==> src/rtl/turf_sched_pkg.sv <==
// Shared types and widths for the TURF HOLD scheduler.
package turf_sched_pkg;

  typedef enum logic [1:0] {
    StIdle,
    StSetup,
    StCmd,
    StDead
  } sched_state_e;

  localparam int unsigned DROP_W    = 16;
  localparam int unsigned DEADCNT_W = 32;

  // Saturating increment for the dropped-trigger counter.
  function automatic logic [DROP_W-1:0] sat_inc(input logic [DROP_W-1:0] v);
    return (v == {DROP_W{1'b1}}) ? v : v + 1'b1;
  endfunction

endpackage

==> src/rtl/turf_hold_scheduler_if.sv <==
// Trigger, CMD handshake and buffer-status signals of the HOLD scheduler.
interface turf_hold_scheduler_if
  import turf_sched_pkg::*;
#(
  parameter int unsigned NBUF = 4
);
  localparam int unsigned PtrW = $clog2(NBUF);

  logic              trig_i;
  logic              disable_i;
  logic              clr_evt_i;
  logic              clr_all_i;
  logic              cmd_ack_i;
  logic              cmd_req_o;
  logic [PtrW-1:0]   cmd_buf_o;
  logic [NBUF-1:0]   hold_o;
  logic [PtrW:0]     occupancy_o;
  logic              full_o;
  logic              busy_o;
  logic [DROP_W-1:0] dropped_o;
  logic              underflow_o;

  // Upstream side: trigger logic, readout and CMD serializer.
  modport master (
    output trig_i, disable_i, clr_evt_i, clr_all_i, cmd_ack_i,
    input  cmd_req_o, cmd_buf_o, hold_o, occupancy_o, full_o, busy_o, dropped_o, underflow_o
  );

  // Scheduler side.
  modport slave (
    input  trig_i, disable_i, clr_evt_i, clr_all_i, cmd_ack_i,
    output cmd_req_o, cmd_buf_o, hold_o, occupancy_o, full_o, busy_o, dropped_o, underflow_o
  );

endinterface

==> src/rtl/turf_buf_ring.sv <==
// Ring of HOLD buffers: allocates at wr_ptr, releases oldest at rd_ptr, tracks occupancy.
module turf_buf_ring
  import turf_sched_pkg::*;
#(
  parameter int unsigned NBUF = 4,
  localparam int unsigned PtrW = $clog2(NBUF)
) (
  input  logic            clk_i,
  input  logic            rst_n_i,
  input  logic            alloc_i,
  input  logic            release_i,
  input  logic            clear_i,
  output logic [PtrW-1:0] wr_ptr_o,
  output logic [NBUF-1:0] hold_o,
  output logic [PtrW:0]   occupancy_o
);

  logic [PtrW-1:0] wr_ptr_q, wr_ptr_d;
  logic [PtrW-1:0] rd_ptr_q, rd_ptr_d;
  logic [PtrW:0]   occ_q, occ_d;
  logic [NBUF-1:0] hold_q, hold_d;

  // Caller guarantees alloc only when not full and release only when not empty, so the
  // two pointers never address the same buffer in one cycle.
  always_comb begin
    wr_ptr_d = wr_ptr_q;
    rd_ptr_d = rd_ptr_q;
    occ_d    = occ_q;
    hold_d   = hold_q;
    if (clear_i) begin
      wr_ptr_d = '0;
      rd_ptr_d = '0;
      occ_d    = '0;
      hold_d   = '0;
    end else begin
      if (alloc_i) begin
        hold_d[wr_ptr_q] = 1'b1;
        wr_ptr_d         = wr_ptr_q + 1'b1;
      end
      if (release_i) begin
        hold_d[rd_ptr_q] = 1'b0;
        rd_ptr_d         = rd_ptr_q + 1'b1;
      end
      case ({alloc_i, release_i})
        2'b10:   occ_d = occ_q + 1'b1;
        2'b01:   occ_d = occ_q - 1'b1;
        default: occ_d = occ_q;
      endcase
    end
  end

  always_ff @(posedge clk_i or negedge rst_n_i) begin
    if (!rst_n_i) begin
      wr_ptr_q <= '0;
      rd_ptr_q <= '0;
      occ_q    <= '0;
      hold_q   <= '0;
    end else begin
      wr_ptr_q <= wr_ptr_d;
      rd_ptr_q <= rd_ptr_d;
      occ_q    <= occ_d;
      hold_q   <= hold_d;
    end
  end

  assign wr_ptr_o    = wr_ptr_q;
  assign hold_o      = hold_q;
  assign occupancy_o = occ_q;

endmodule

==> src/rtl/turf_hold_scheduler.sv <==
// HOLD buffer scheduler: accepts triggers into a buffer ring and sequences HOLD/setup/CMD/deadtime.
// Optional TURF_HOLD_SCHED_DEADCNT_EN adds deadtime_o, a busy-or-full cycle counter.
module turf_hold_scheduler
  import turf_sched_pkg::*;
#(
  parameter int unsigned NBUF       = 4,
  parameter int unsigned HOLD_SETUP = 8,
  parameter int unsigned DEADTIME   = 16
) (
  input  logic                 clk_i,
  input  logic                 rst_n_i,
  turf_hold_scheduler_if.slave bus
`ifdef TURF_HOLD_SCHED_DEADCNT_EN
  ,
  output logic [DEADCNT_W-1:0] deadtime_o
`endif
);

  localparam int unsigned PtrW = $clog2(NBUF);
  localparam logic [PtrW:0] NbufOcc = (PtrW + 1)'(NBUF);
  localparam logic [7:0] SetupLoad = 8'(HOLD_SETUP - 1);
  localparam logic [7:0] DeadLoad  = 8'((DEADTIME == 0) ? 0 : DEADTIME - 1);

  sched_state_e      state_q, state_d;
  logic [7:0]        cnt_q, cnt_d;
  logic              req_q, req_d;
  logic [PtrW-1:0]   buf_q, buf_d;
  logic [DROP_W-1:0] drop_q, drop_d;
  logic              uf_q, uf_d;

  logic [PtrW-1:0] wr_ptr;
  logic [NBUF-1:0] hold;
  logic [PtrW:0]   occupancy;
  logic            full, busy, empty;
  logic            trig_req, accept, release_evt;

  assign full     = (occupancy == NbufOcc);
  assign empty    = (occupancy == '0);
  assign busy     = (state_q != StIdle);
  assign trig_req = bus.trig_i & ~bus.disable_i;
  // Full and busy are both pre-edge values, so a same-cycle clear cannot make room.
  assign accept      = trig_req & ~bus.clr_all_i & ~busy & ~full;
  assign release_evt = bus.clr_evt_i & ~bus.clr_all_i & ~empty;

  turf_buf_ring #(
    .NBUF(NBUF)
  ) u_ring (
    .clk_i      (clk_i),
    .rst_n_i    (rst_n_i),
    .alloc_i    (accept),
    .release_i  (release_evt),
    .clear_i    (bus.clr_all_i),
    .wr_ptr_o   (wr_ptr),
    .hold_o     (hold),
    .occupancy_o(occupancy)
  );

  always_comb begin
    state_d = state_q;
    cnt_d   = cnt_q;
    req_d   = req_q;
    buf_d   = buf_q;
    if (bus.clr_all_i) begin
      state_d = StIdle;
      cnt_d   = '0;
      req_d   = 1'b0;
      buf_d   = '0;
    end else begin
      unique case (state_q)
        StIdle: begin
          if (accept) begin
            state_d = StSetup;
            cnt_d   = SetupLoad;
            buf_d   = wr_ptr;
          end
        end
        StSetup: begin
          if (cnt_q == '0) begin
            state_d = StCmd;
            req_d   = 1'b1;
          end else begin
            cnt_d = cnt_q - 1'b1;
          end
        end
        StCmd: begin
          if (bus.cmd_ack_i) begin
            req_d = 1'b0;
            if (DEADTIME == 0) begin
              state_d = StIdle;
            end else begin
              state_d = StDead;
              cnt_d   = DeadLoad;
            end
          end
        end
        StDead: begin
          if (cnt_q == '0) begin
            state_d = StIdle;
          end else begin
            cnt_d = cnt_q - 1'b1;
          end
        end
        default: state_d = StIdle;
      endcase
    end
  end

  always_comb begin
    drop_d = drop_q;
    uf_d   = uf_q;
    if (bus.clr_all_i) begin
      drop_d = '0;
      uf_d   = 1'b0;
    end else begin
      if (trig_req && (full || busy)) begin
        drop_d = sat_inc(drop_q);
      end
      if (bus.clr_evt_i && empty) begin
        uf_d = 1'b1;
      end
    end
  end

  always_ff @(posedge clk_i or negedge rst_n_i) begin
    if (!rst_n_i) begin
      state_q <= StIdle;
      cnt_q   <= '0;
      req_q   <= 1'b0;
      buf_q   <= '0;
      drop_q  <= '0;
      uf_q    <= 1'b0;
    end else begin
      state_q <= state_d;
      cnt_q   <= cnt_d;
      req_q   <= req_d;
      buf_q   <= buf_d;
      drop_q  <= drop_d;
      uf_q    <= uf_d;
    end
  end

`ifdef TURF_HOLD_SCHED_DEADCNT_EN
  logic [DEADCNT_W-1:0] dcnt_q, dcnt_d;

  always_comb begin
    dcnt_d = dcnt_q;
    if (bus.clr_all_i) begin
      dcnt_d = '0;
    end else if (busy || full) begin
      dcnt_d = dcnt_q + 1'b1;
    end
  end

  always_ff @(posedge clk_i or negedge rst_n_i) begin
    if (!rst_n_i) begin
      dcnt_q <= '0;
    end else begin
      dcnt_q <= dcnt_d;
    end
  end

  assign deadtime_o = dcnt_q;
`endif

  assign bus.cmd_req_o   = req_q;
  assign bus.cmd_buf_o   = buf_q;
  assign bus.hold_o      = hold;
  assign bus.occupancy_o = occupancy;
  assign bus.full_o      = full;
  assign bus.busy_o      = busy;
  assign bus.dropped_o   = drop_q;
  assign bus.underflow_o = uf_q;

endmodule
==> src/flat_wrapper.sv <==
// flat-port wrapper written by rule: the top's interface ports become plain ports
module turf_hold_scheduler_flat import turf_sched_pkg::*;
#(
  parameter int unsigned NBUF       = 4,
  parameter int unsigned HOLD_SETUP = 8,
  parameter int unsigned DEADTIME   = 16
)
  (clk_i, rst_n_i, bus_trig_i, bus_disable_i, bus_clr_evt_i, bus_clr_all_i, bus_cmd_ack_i, bus_cmd_req_o, bus_cmd_buf_o, bus_hold_o, bus_occupancy_o, bus_full_o, bus_busy_o, bus_dropped_o, bus_underflow_o);
  turf_hold_scheduler_if #(.NBUF(NBUF)) bus_i ();
  input  logic clk_i;
  input  logic rst_n_i;
  input wire logic [$bits(bus_i.trig_i)-1:0] bus_trig_i;
  input wire logic [$bits(bus_i.disable_i)-1:0] bus_disable_i;
  input wire logic [$bits(bus_i.clr_evt_i)-1:0] bus_clr_evt_i;
  input wire logic [$bits(bus_i.clr_all_i)-1:0] bus_clr_all_i;
  input wire logic [$bits(bus_i.cmd_ack_i)-1:0] bus_cmd_ack_i;
  output wire logic [$bits(bus_i.cmd_req_o)-1:0] bus_cmd_req_o;
  output wire logic [$bits(bus_i.cmd_buf_o)-1:0] bus_cmd_buf_o;
  output wire logic [$bits(bus_i.hold_o)-1:0] bus_hold_o;
  output wire logic [$bits(bus_i.occupancy_o)-1:0] bus_occupancy_o;
  output wire logic [$bits(bus_i.full_o)-1:0] bus_full_o;
  output wire logic [$bits(bus_i.busy_o)-1:0] bus_busy_o;
  output wire logic [$bits(bus_i.dropped_o)-1:0] bus_dropped_o;
  output wire logic [$bits(bus_i.underflow_o)-1:0] bus_underflow_o;
  assign bus_i.trig_i = bus_trig_i;
  assign bus_i.disable_i = bus_disable_i;
  assign bus_i.clr_evt_i = bus_clr_evt_i;
  assign bus_i.clr_all_i = bus_clr_all_i;
  assign bus_i.cmd_ack_i = bus_cmd_ack_i;
  assign bus_cmd_req_o = bus_i.cmd_req_o;
  assign bus_cmd_buf_o = bus_i.cmd_buf_o;
  assign bus_hold_o = bus_i.hold_o;
  assign bus_occupancy_o = bus_i.occupancy_o;
  assign bus_full_o = bus_i.full_o;
  assign bus_busy_o = bus_i.busy_o;
  assign bus_dropped_o = bus_i.dropped_o;
  assign bus_underflow_o = bus_i.underflow_o;
  turf_hold_scheduler #(.NBUF(NBUF), .HOLD_SETUP(HOLD_SETUP), .DEADTIME(DEADTIME)) u_core (.clk_i(clk_i), .rst_n_i(rst_n_i), .bus(bus_i));
endmodule
==> config.mk <==
export PLATFORM = ihp-sg13g2
export DESIGN_NAME = turf_hold_scheduler_flat
export DESIGN_NICKNAME = d
export VERILOG_FILES = /design/src/rtl/turf_sched_pkg.sv /design/src/rtl/turf_hold_scheduler_if.sv /design/src/rtl/turf_buf_ring.sv /design/src/rtl/turf_hold_scheduler.sv /design/src/flat_wrapper.sv
export SDC_FILE = /design/constraint.sdc
export NUM_CORES = 1
export LEC_CHECK = 0
export BUFFER_PORTS_ARGS = -buffer_cell sg13g2_buf_2
export CAP_MARGIN = 20
export CORE_ASPECT_RATIO = 0.7
export CORE_MARGIN = 22
export CORE_UTILIZATION = 35
export DETAILED_ROUTE_END_ITERATION = 12
export REMOVE_ABC_BUFFERS = 1
export SETUP_SLACK_MARGIN = 0.3
export SLEW_MARGIN = 20
export SYNTH_ARGS = -nofsm -noshare
export SYNTH_HDL_FRONTEND = slang
export SYNTH_SLANG_ARGS = --single-unit
==> constraint.sdc <==
create_clock -name clk_i -period 1.85 [get_ports clk_i]
set_clock_uncertainty 0.2 [all_clocks]
set_input_delay 0.2775 -clock clk_i [delete_from_list [all_inputs] [get_ports clk_i]]
set_output_delay 0.2775 -clock clk_i [all_outputs]
set_load 0.02 [all_outputs]
==> metrics.txt, run 1 <==
number of tap cells added at floorplan 0; number of design rule violations left after detail routing 0; Tmin final 1.48 ns; PnR worst setup slack 0.366 ns; core occupancy in the finished layout 0.417; Post-synth top cells sg13g2_dfrbpq_1, sg13g2_nor2_1, sg13g2_inv_1; Clock Tree Root sg13g2_buf_4; global route overflow 0; worst slew pin tran 0.265 ns; proportion of layout cells with a drive suffix above 1 0.200; final WL 7.58 mm; largest net degree at the start of global routing 9; area taken by flip-flops and latches 2010 µm²; # IOs 36; Syn Area/Cell 16.2 µm²; Peak Freq 674 MHz; dominant synthesized flop cell sg13g2_dfrbpq_1; clk sink count 41; CTS Hold Bufs 0; half-perimeter wire length after placement 5.74 mm; ANT nets after route 0; P per Cell Area 406 nW/µm²; leakage power 414 nW; pins over their fanout limit 0; critical path's top delay family simple AND/OR/NAND/NOR gates; sort of element at the end of the critical path flip-flop; maximum net fanout on the critical path 7; number of antenna repair diodes 0; insertion delay to the later sink of the worst-skew pair 0.23 ns; Mapped Cells 240; first-pass GRT wire length 12.0 mm; combined buffer and inverter count along the critical path 0; CP arrival 1.40 ns; setup violators final 0; GRT Total Usage 0.0466; portion of the post-synthesis area used by sequential elements 0.516; critical path data required time 1.76 ns; detailed-route vias per instance 6.00; Iteration-0 DRC Markers 49; placed insts 285; vias post-DR 1861; IO buf count 35; GPL Wtd Cong 0.488; worst setup timing slack at the placement stage 0.232 ns; library cell with the largest summed area after synthesis sg13g2_dfrbpq_1; Clock H-tree levels 3; element type at the critical path start flip-flop; Area growth syn-to-layout 17.0%; Final Hold Violating Endpoints 0; Max stage delay cell, worst path sg13g2_or4_1; IR drop worst, VDD 3520 µV; run status complete, no violations; type of the worst setup path reg -> reg; Detailed Routing Iterations Pass 1 4; Final Max Slew Viols 0; total negative setup slack 0 ns; stage delay of the slowest cell on the critical path 0.30 ns; cell-by-cell trace of the critical path or4_1, nor4_1, or2_1, mux2_1; clock-pin slew of the registers on the worst-case setup and hold paths 0.05 ns; initial antenna violation count 0; number of nets in the layout 312; CTS tree done; vertical extent of the die 132 µm; Filler Cell Count 688; number of placement rows 23; most frequent cell after synthesis sg13g2_dfrbpq_1; Yosys warnings 1; Tot Pwr 1.85 mW; mean routed wirelength per cell 24.5 µm; area of the die 22500 µm²; synthesized cell area 3890 µm²; final critical-path share of the clock period 0.802; #FFs+latches synth 41; maximum number of buffers from clock root to sink 2; worst min path class in -> async; Std-Cell Core Area 10900 µm²; remaining max-slew budget at the tightest pin 0.894; Multi-input gate area 1730 µm²; area share of the leading cell type in the synthesized netlist 0.516; initial core utilization 0.356; Max Cap Viol 0; number of buffers created by CTS 9; leading cell types by total area after synthesis sg13g2_dfrbpq_1, sg13g2_nor2_1, sg13g2_xnor2_1, sg13g2_a221oi_1, sg13g2_inv_1; setup repair after global routing missed its margin yes; die width 170 µm; number of distinct library cells after synthesis 32; non-filler cells, final 310; vias in the first global route 2002
==> kinds of logic (layout without fill, tap and decap cells) <==
kind of cell / Yosys count / count (layout) / synth area share
compound gates: 41 / 41 / 0.114
simple gates: 113 / 113 / 0.266
xor+xnor: 11 / 11 / 0.0410
mux: 3 / 3 / 0.0140
buf+inv: 31 / 101 / 0.0494
flops: 41 / 41 / 0.516
==> report_power, final <==
part | internal, mW | switching, mW
combinational | 0.0688 | 0.114
clock | 0.190 | 0.210
sequential | 1.24 | 0.0227
==> path summary, 6_finish.rpt <==
kind,to,from,slack [ns],cells after the start
max,u_core.cnt_q[0],u_core.cnt_q[0],0.37,4
min,u_core.cnt_q[1],rst_n_i,0.10,1
max reg2reg,u_core.cnt_q[0],u_core.cnt_q[0],0.37,4
min reg2reg,u_core.bus.cmd_req_o,u_core.bus.cmd_req_o,0.10,2
max in group asynchronous,u_core.cnt_q[5],rst_n_i,0.91,3
min in group clk_i,u_core.bus.cmd_req_o,u_core.bus.cmd_req_o,0.10,2
==> stage by stage <==
stage / area (µm²) / hold WS, ns
2_1_floorplan: 3830 / 0.0752
3_3_place_gp: 4270 / 0.0932
3_5_place_dp: 4270 / 0.0938
4_1_cts: 4450 / 0.0961
5_1_grt: 4550 / 0.0846
6_report: 4550 / 0.103
==> routing by layer <==
metal	vias to the layer above	part of all wire	routed length, µm	GRT usage
Metal1	1001	-	-	-
Metal2	846	0.52	3940	0.105
Metal4	0	0.0061	46	0.000202
Metal3	14	0.47	3590	0.0830
Metal5	-	0	0	0
==> sequential cells by signal, indices dropped and copies added, names as in the netlist <==
signal / cells
u_core.bus.dropped_o: 16
u_core.bus.cmd_req_o: 1
u_core.bus.cmd_buf_o: 2
u_core.u_ring.wr_ptr_o: 2
u_core.u_ring.hold_o: 4
u_core.u_ring.rd_ptr_q: 2
u_core.bus.underflow_o: 1
u_core.state_q: 2
u_core.u_ring.occupancy_o: 3
u_core.cnt_q: 8
==> cell usage in the layout, fill, tap and decap left out, drive strengths merged, types with 5 or more instances in the layout <==
master / n
buf: 70
dfrbpq: 41
nor2: 32
inv: 31
nand2: 17
nor3: 15
a21oi: 14
o21ai: 13
xnor2: 11
nand3: 9
a221oi: 9
nor4: 9
nand2b: 6
nor2b: 6
a21o: 5
==> layout make-up <==
type | instances | area share
Multi-Input combinational cell | 168 | 0.380
Clock buffer | 9 | 0.0287
Clock inverter | 7 | 0.00837
Timing Repair Buffer | 61 | 0.113
Inverter | 24 | 0.0287
Sequential cell | 41 | 0.441
==> repair_timing <==
item,CTS,global route
resized for setup,0,6
setup buffers,1,8
pin swaps,2,4
endpoints found under the setup margin,3,18
Note: power is estimated with default switching activity, not from simulation.
==> run 2: changes to the inputs <==
Clock period 1.85 ns to 1.5 ns, I/O delays scaled along.
==> run 2 against run 1 <==
Fmax increased by 15%. Register-to-register slack got worse by 0.16 ns. Sequential share of layout area decreased by 5.1 points. Die area unchanged. Highest routed layer unchanged. Critical endpoint is now u_core.bus.dropped_o[14]. Cell count increased by 16%.
==> metrics.txt, run 2 (same netlist as run 1, synthesis figures left out) <==
run status complete, no violations (unchanged); number of antenna repair diodes 0 (unchanged); ANT nets after route 0 (unchanged); worst slew pin tran 0.234 ns (was 0.265 ns); combined buffer and inverter count along the critical path 1 (was 0); global route overflow 0 (unchanged); most common library cell in the layout ignoring fill and taps sg13g2_buf_1; Clock H-tree levels 3 (unchanged); Tmin final 1.29 ns (was 1.48 ns); Final Hold Violating Endpoints 0 (unchanged); die width 170 µm (unchanged); vias in the first global route 2146 (was 2002); depth of the worst register-to-register path 6 (was 4); # IOs 36 (unchanged); number of nets in the layout 362 (was 312); critical path's top delay family simple AND/OR/NAND/NOR gates (unchanged); total negative setup slack 0 ns (unchanged); worst-case hold slack 0.0174 ns (was 0.103 ns); reg2reg setup slack 0.21 ns (was 0.37 ns); cell-by-cell trace of the critical path and4_1, buf_2, nand2_2, nor3_2, nand4_1, a221oi_1 (was or4_1, nor4_1, or2_1, mux2_1); worst min path class in -> async (unchanged); critical path data required time 1.39 ns (was 1.76 ns); Std-Cell Core Area 10900 µm² (unchanged); IR drop worst, VDD 4830 µV (was 3520 µV); leakage power 382 nW (was 414 nW); final critical-path share of the clock period 0.861 (was 0.802); number of tap cells added at floorplan 0 (unchanged); PnR worst setup slack 0.209 ns (was 0.366 ns); fin area 5210 µm² (was 4550 µm²); sort of element at the end of the critical path flip-flop (unchanged); remaining max-slew budget at the tightest pin 0.907 (was 0.894); FF-to-FF End u_core.bus.dropped_o[14] (was u_core.cnt_q[0]); number of design rule violations left after detail routing 0 (unchanged); Clock Tree Root sg13g2_buf_4 (unchanged); vertical extent of the die 132 µm (unchanged); area of the die 22500 µm² (unchanged); largest net degree at the start of global routing 9 (unchanged); pins over their fanout limit 0 (unchanged); GPL Wtd Cong 0.485 (was 0.488); Max stage delay cell, worst path sg13g2_and4_1 (was sg13g2_or4_1); timing startpoint of the critical path u_core.bus.dropped_o[5] (was u_core.cnt_q[0]); vias post-DR 2054 (was 1861); half-perimeter wire length after placement 5.83 mm (was 5.74 mm); worst setup timing slack at the placement stage 0.0659 ns (was 0.232 ns); final WL 8.32 mm (was 7.58 mm); number of buffers created by CTS 9 (unchanged); Final Max Slew Viols 0 (unchanged); post-placement cell area 4420 µm² (was 4270 µm²); reg-to-reg critical path startpoint u_core.bus.dropped_o[5] (was u_core.cnt_q[0]); IO buf count 35 (unchanged); maximum net fanout on the critical path 4 (was 7); Max Cap Viol 0 (unchanged); core occupancy in the finished layout 0.476 (was 0.417); insertion delay to the later sink of the worst-skew pair 0.23 ns (about the same); max FFs per register 16 (unchanged); number of placement rows 23 (unchanged); Peak Freq 775 MHz (was 674 MHz); Filler Cell Count 658 (was 688); Area growth syn-to-layout 33.7% (was 17.0%); GRT Total Usage 0.0504 (was 0.0466); Metal2 layer wirelength in the final routing 4.45 mm (was 3.94 mm); Metal4 wirelength from detailed routing 130 µm (was 46 µm); stage delay of the slowest cell on the critical path 0.20 ns (was 0.30 ns); type of the worst setup path reg -> reg (unchanged); Detailed Routing Iterations Pass 1 4 (unchanged); first-pass GRT wire length 12.9 mm (was 12.0 mm); top library cells by usage in the layout, fill and taps aside sg13g2_buf_1, sg13g2_buf_2, sg13g2_inv_1, sg13g2_dfrbpq_1, sg13g2_nor2_1 (was sg13g2_buf_2, sg13g2_dfrbpq_1, sg13g2_inv_1, sg13g2_nor2_1, sg13g2_buf_1); CTS tree done (unchanged); initial core utilization 0.356 (unchanged); P per Cell Area 453 nW/µm² (was 406 nW/µm²); CP arrival 1.18 ns (was 1.40 ns); initial antenna violation count 0 (unchanged); clk sink count 41 (unchanged); element type at the critical path start flip-flop (unchanged); mean routed wirelength per cell 23.1 µm (was 24.5 µm); clock-pin slew of the registers on the worst-case setup and hold paths 0.05 ns (about the same); Metal3 wire len 3.74 mm (was 3.59 mm); detailed-route vias per instance 5.71 (was 6.00); maximum number of buffers from clock root to sink 2 (unchanged); setup repair after global routing missed its margin yes (unchanged); setup violators final 0 (unchanged); proportion of layout cells with a drive suffix above 1 0.319 (was 0.200); Iteration-0 DRC Markers 86 (was 49)
## run 2: changes by cell type in the layout (fill, tap and decap cells not counted), sizes merged
| cell | delta |
|---|---|
| buf | +49 |
| dlygate4sd3 | +1 |
## run 2: routing by layer
metal	vias up	global-route usage	part of all wire
Metal1	1102	-	-
Metal2	925	0.119	0.53
Metal5	-	0	0
Metal4	0	0	0.016
Metal3	27	0.0863	0.45
## run 2: through the flow
stage                     cells  total power, mW
after floorplan             233             1.71
after global routing        360             2.45
final                       360             2.36
after detailed placement    305             1.81
after global placement      305             1.80
after CTS                   348             2.33
## run 2: worst max-delay path by stage
stage / to / slack, ns / cells after the start
after floorplan: u_core.bus.dropped_o[14] / -0.04 / 5
after CTS: u_core.bus.dropped_o[1] / 0.22 / 6
after global routing: u_core.bus.dropped_o[14] / 0.11 / 6
after detailed placement: u_core.u_ring.hold_o[0] / 0.07 / 7
final: u_core.bus.dropped_o[14] / 0.21 / 6
after global placement: u_core.u_ring.hold_o[0] / 0.10 / 7
## run 2: what timing repair did
item                                   CTS  global route
setup buffers                           27            11
setup endpoints to repair               39            43
hold buffers                             0             1
resized for setup                       36            31
endpoints found under the hold margin    0             2
pin swaps                               26            24
## run 2: where the power goes
part	internal (mW)	switching [mW]
clock network	0.234	0.259
logic	0.133	0.172
registers	1.54	0.0228
## run 2: layout make-up
type | instances | area [µm²] | area share
repair buffers | 111 | 1000 | 0.192
flip-flops and latches | 41 | 2030 | 0.390
inverters | 24 | 140 | 0.0268
multi-input cells | 168 | 1870 | 0.358
clock inverters | 7 | 38.1 | 0.00732
clock buffers | 9 | 131 | 0.0251
## run 2: worst register-to-register path, delay by kind of cell, from the launching register on
family	cells	stage delay (ns)
AO/OA/AOI/OAI	1	0.16
AND/OR/NAND/NOR	4	0.52
flip-flops	1	0.19
buffers and inverters	1	0.10
==> run 3: changes to the inputs <==
Settings changed: MAX_ROUTING_LAYER from default to Metal4, TNS_END_PERCENT from default to 5.
==> run 3 against run 2 <==
Clock power about the same. Register-to-register slack about the same. Hold slack worse by 0.0066 ns. Routed wire length down 5.9%. Critical path type unchanged.
==> metrics.txt, run 3 (same netlist as run 1, synthesis figures left out) <==
run status complete, no violations (unchanged); final WL 7.83 mm (was 8.32 mm); sort of element at the end of the critical path flip-flop (unchanged); vertical extent of the die 132 µm (unchanged); Tmin final 1.31 ns (was 1.29 ns); leakage power 394 nW (was 382 nW); placed insts 305 (unchanged); # IOs 36 (unchanged); number of placement rows 23 (unchanged); first-pass GRT wire length 12.7 mm (was 12.9 mm); initial core utilization 0.356 (unchanged); final critical-path share of the clock period 0.870 (was 0.861); proportion of layout cells with a drive suffix above 1 0.233 (was 0.319); largest net degree at the start of global routing 9 (unchanged); number of design rule violations left after detail routing 0 (unchanged); stage delay of the slowest cell on the critical path 0.19 ns (was 0.20 ns); Final Hold Violating Endpoints 0 (unchanged); Max stage delay cell, worst path sg13g2_dfrbpq_2 (was sg13g2_and4_1); detailed-route vias per instance 5.72 (was 5.71); CP arrival 1.21 ns (was 1.18 ns); Iteration-0 DRC Markers 80 (was 86); max FFs per register 16 (unchanged); worst min path class in -> async (unchanged); initial antenna violation count 0 (unchanged); Peak Freq 766 MHz (was 775 MHz); maximum net fanout on the critical path 4 (unchanged); most common library cell in the layout ignoring fill and taps sg13g2_buf_1 (unchanged); depth of the worst register-to-register path 7 (was 6); IR drop worst, VDD 5050 µV (was 4830 µV); Filler Cell Count 680 (was 658); mean routed wirelength per cell 22.8 µm (was 23.1 µm); number of tap cells added at floorplan 0 (unchanged); area taken by flip-flops and latches 2020 µm² (was 2030 µm²); Clock Tree Root sg13g2_buf_4 (unchanged); clk sink count 41 (unchanged); Detailed Routing Iterations Pass 1 4 (unchanged); number of antenna repair diodes 0 (unchanged); setup repair after global routing missed its margin yes (unchanged); Area growth syn-to-layout 26.1% (was 33.7%); die width 170 µm (unchanged); GRT Total Usage 0.0684 (was 0.0504); non-filler cells, final 344 (was 360); critical path data required time 1.41 ns (was 1.39 ns); worst slew pin tran 0.246 ns (was 0.234 ns); number of buffers created by CTS 9 (unchanged); GPL Wtd Cong 0.596 (was 0.485); clock-pin slew of the registers on the worst-case setup and hold paths 0.04 ns (was 0.05 ns); vias in the first global route 2126 (was 2146); Clock H-tree levels 3 (unchanged); top library cells by usage in the layout, fill and taps aside sg13g2_buf_1, sg13g2_buf_2, sg13g2_dfrbpq_1, sg13g2_inv_1, sg13g2_nor2_1 (was sg13g2_buf_1, sg13g2_buf_2, sg13g2_inv_1, sg13g2_dfrbpq_1, sg13g2_nor2_1); Multi-input gate area 1790 µm² (was 1870 µm²); combined buffer and inverter count along the critical path 2 (was 1); vias post-DR 1969 (was 2054); insertion delay to the later sink of the worst-skew pair 0.23 ns (about the same); fin area 4910 µm² (was 5210 µm²); cell-by-cell trace of the critical path and3_2, nand4_1, buf_2, buf_4, nor4_1, xnor2_1, nor2_1 (was and4_1, buf_2, nand2_2, nor3_2, nand4_1, a221oi_1); IO buf count 35 (unchanged); Final Max Slew Viols 0 (unchanged); type of the worst setup path reg -> reg (unchanged); ANT nets after route 0 (unchanged); Max Cap Viol 0 (unchanged); Std-Cell Core Area 10900 µm² (unchanged); CTS tree done (unchanged); post-placement cell area 4420 µm² (unchanged); pins over their fanout limit 0 (unchanged); critical path's top delay family simple AND/OR/NAND/NOR gates (unchanged); number of cells on the critical path 7 (was 6); remaining max-slew budget at the tightest pin 0.902 (was 0.907); half-perimeter wire length after placement 5.83 mm (unchanged); element type at the critical path start flip-flop (unchanged); global route overflow 0 (unchanged); number of nets in the layout 346 (was 362); area of the die 22500 µm² (unchanged); setup violators final 0 (unchanged); P per Cell Area 469 nW/µm² (was 453 nW/µm²); maximum number of buffers from clock root to sink 2 (unchanged)
-- run 3: changes by cell type in the layout (fill, tap and decap cells not counted), moves of 3 or more --
cell / before / now
sg13g2_a21oi_1: 10 / 13
sg13g2_nor2_1: 25 / 30
sg13g2_nor2_2: 7 / 2
sg13g2_buf_8: 5 / 1
sg13g2_a21oi_2: 4 / 1
sg13g2_buf_1: 53 / 49
sg13g2_dfrbpq_2: 13 / 6
sg13g2_dfrbpq_1: 28 / 35
sg13g2_buf_2: 50 / 43
-- run 3: path summary, 6_finish.rpt --
path	start	endpoint	slack, ns
min	rst_n_i	u_core.bus.cmd_req_o	0.01
max in group asynchronous	rst_n_i	u_core.bus.dropped_o[5]	0.72
min reg2reg	u_core.cnt_q[7]	u_core.cnt_q[7]	0.11
max reg2reg	u_core.bus.dropped_o[2]	u_core.bus.dropped_o[8]	0.19
min in group clk_i	bus_cmd_ack_i	u_core.bus.cmd_req_o	0.05
max	u_core.bus.dropped_o[2]	u_core.bus.dropped_o[8]	0.19
-- run 3: per-stage QoR --
stage	TNS [ns]	power, mW	util	hold WS, ns	worst slack [ns]
finish	0	2.31	0.449	0.0108	0.194
floorplan	-0.107	1.71	-	0.0752	-0.0353
global placement	0	1.80	0.404	0.0873	0.103
CTS	0	2.32	0.446	0.00164	0.217
global route	0	2.40	0.449	0.00474	0.109
detailed placement	0	1.81	0.404	0.0953	0.0659
-- run 3: cell type report --
| type | instances | area share |
|---|---|---|
| multi-input combinational | 168 | 0.365 |
| clock inverter | 7 | 0.00776 |
| clock buffer | 9 | 0.0266 |
| timing repair buffer | 95 | 0.163 |
| sequential | 41 | 0.411 |
| inverter | 24 | 0.0270 |
-- run 3: routing by layer --
metal   wire length (µm)  track usage  up-vias
Metal5                 0            -        -
Metal4               111            0        0
Metal3              3700       0.0857       15
Metal2              4010        0.114      887
Metal1                 -            -     1067
-- run 3: timing repair --
action                                 in CTS  in global routing
setup buffers                              21                  1
hold buffers                                0                  1
resized for setup                          22                  3
setup endpoints to repair                  39                 42
endpoints found under the hold margin       0                  2
pin swaps                                  16                  1
-- run 3: where the power goes --
part | switching (mW) | total (mW) | internal [mW]
registers | 0.0212 | 1.56 | 1.53
logic | 0.154 | 0.257 | 0.103
clock network | 0.259 | 0.493 | 0.234
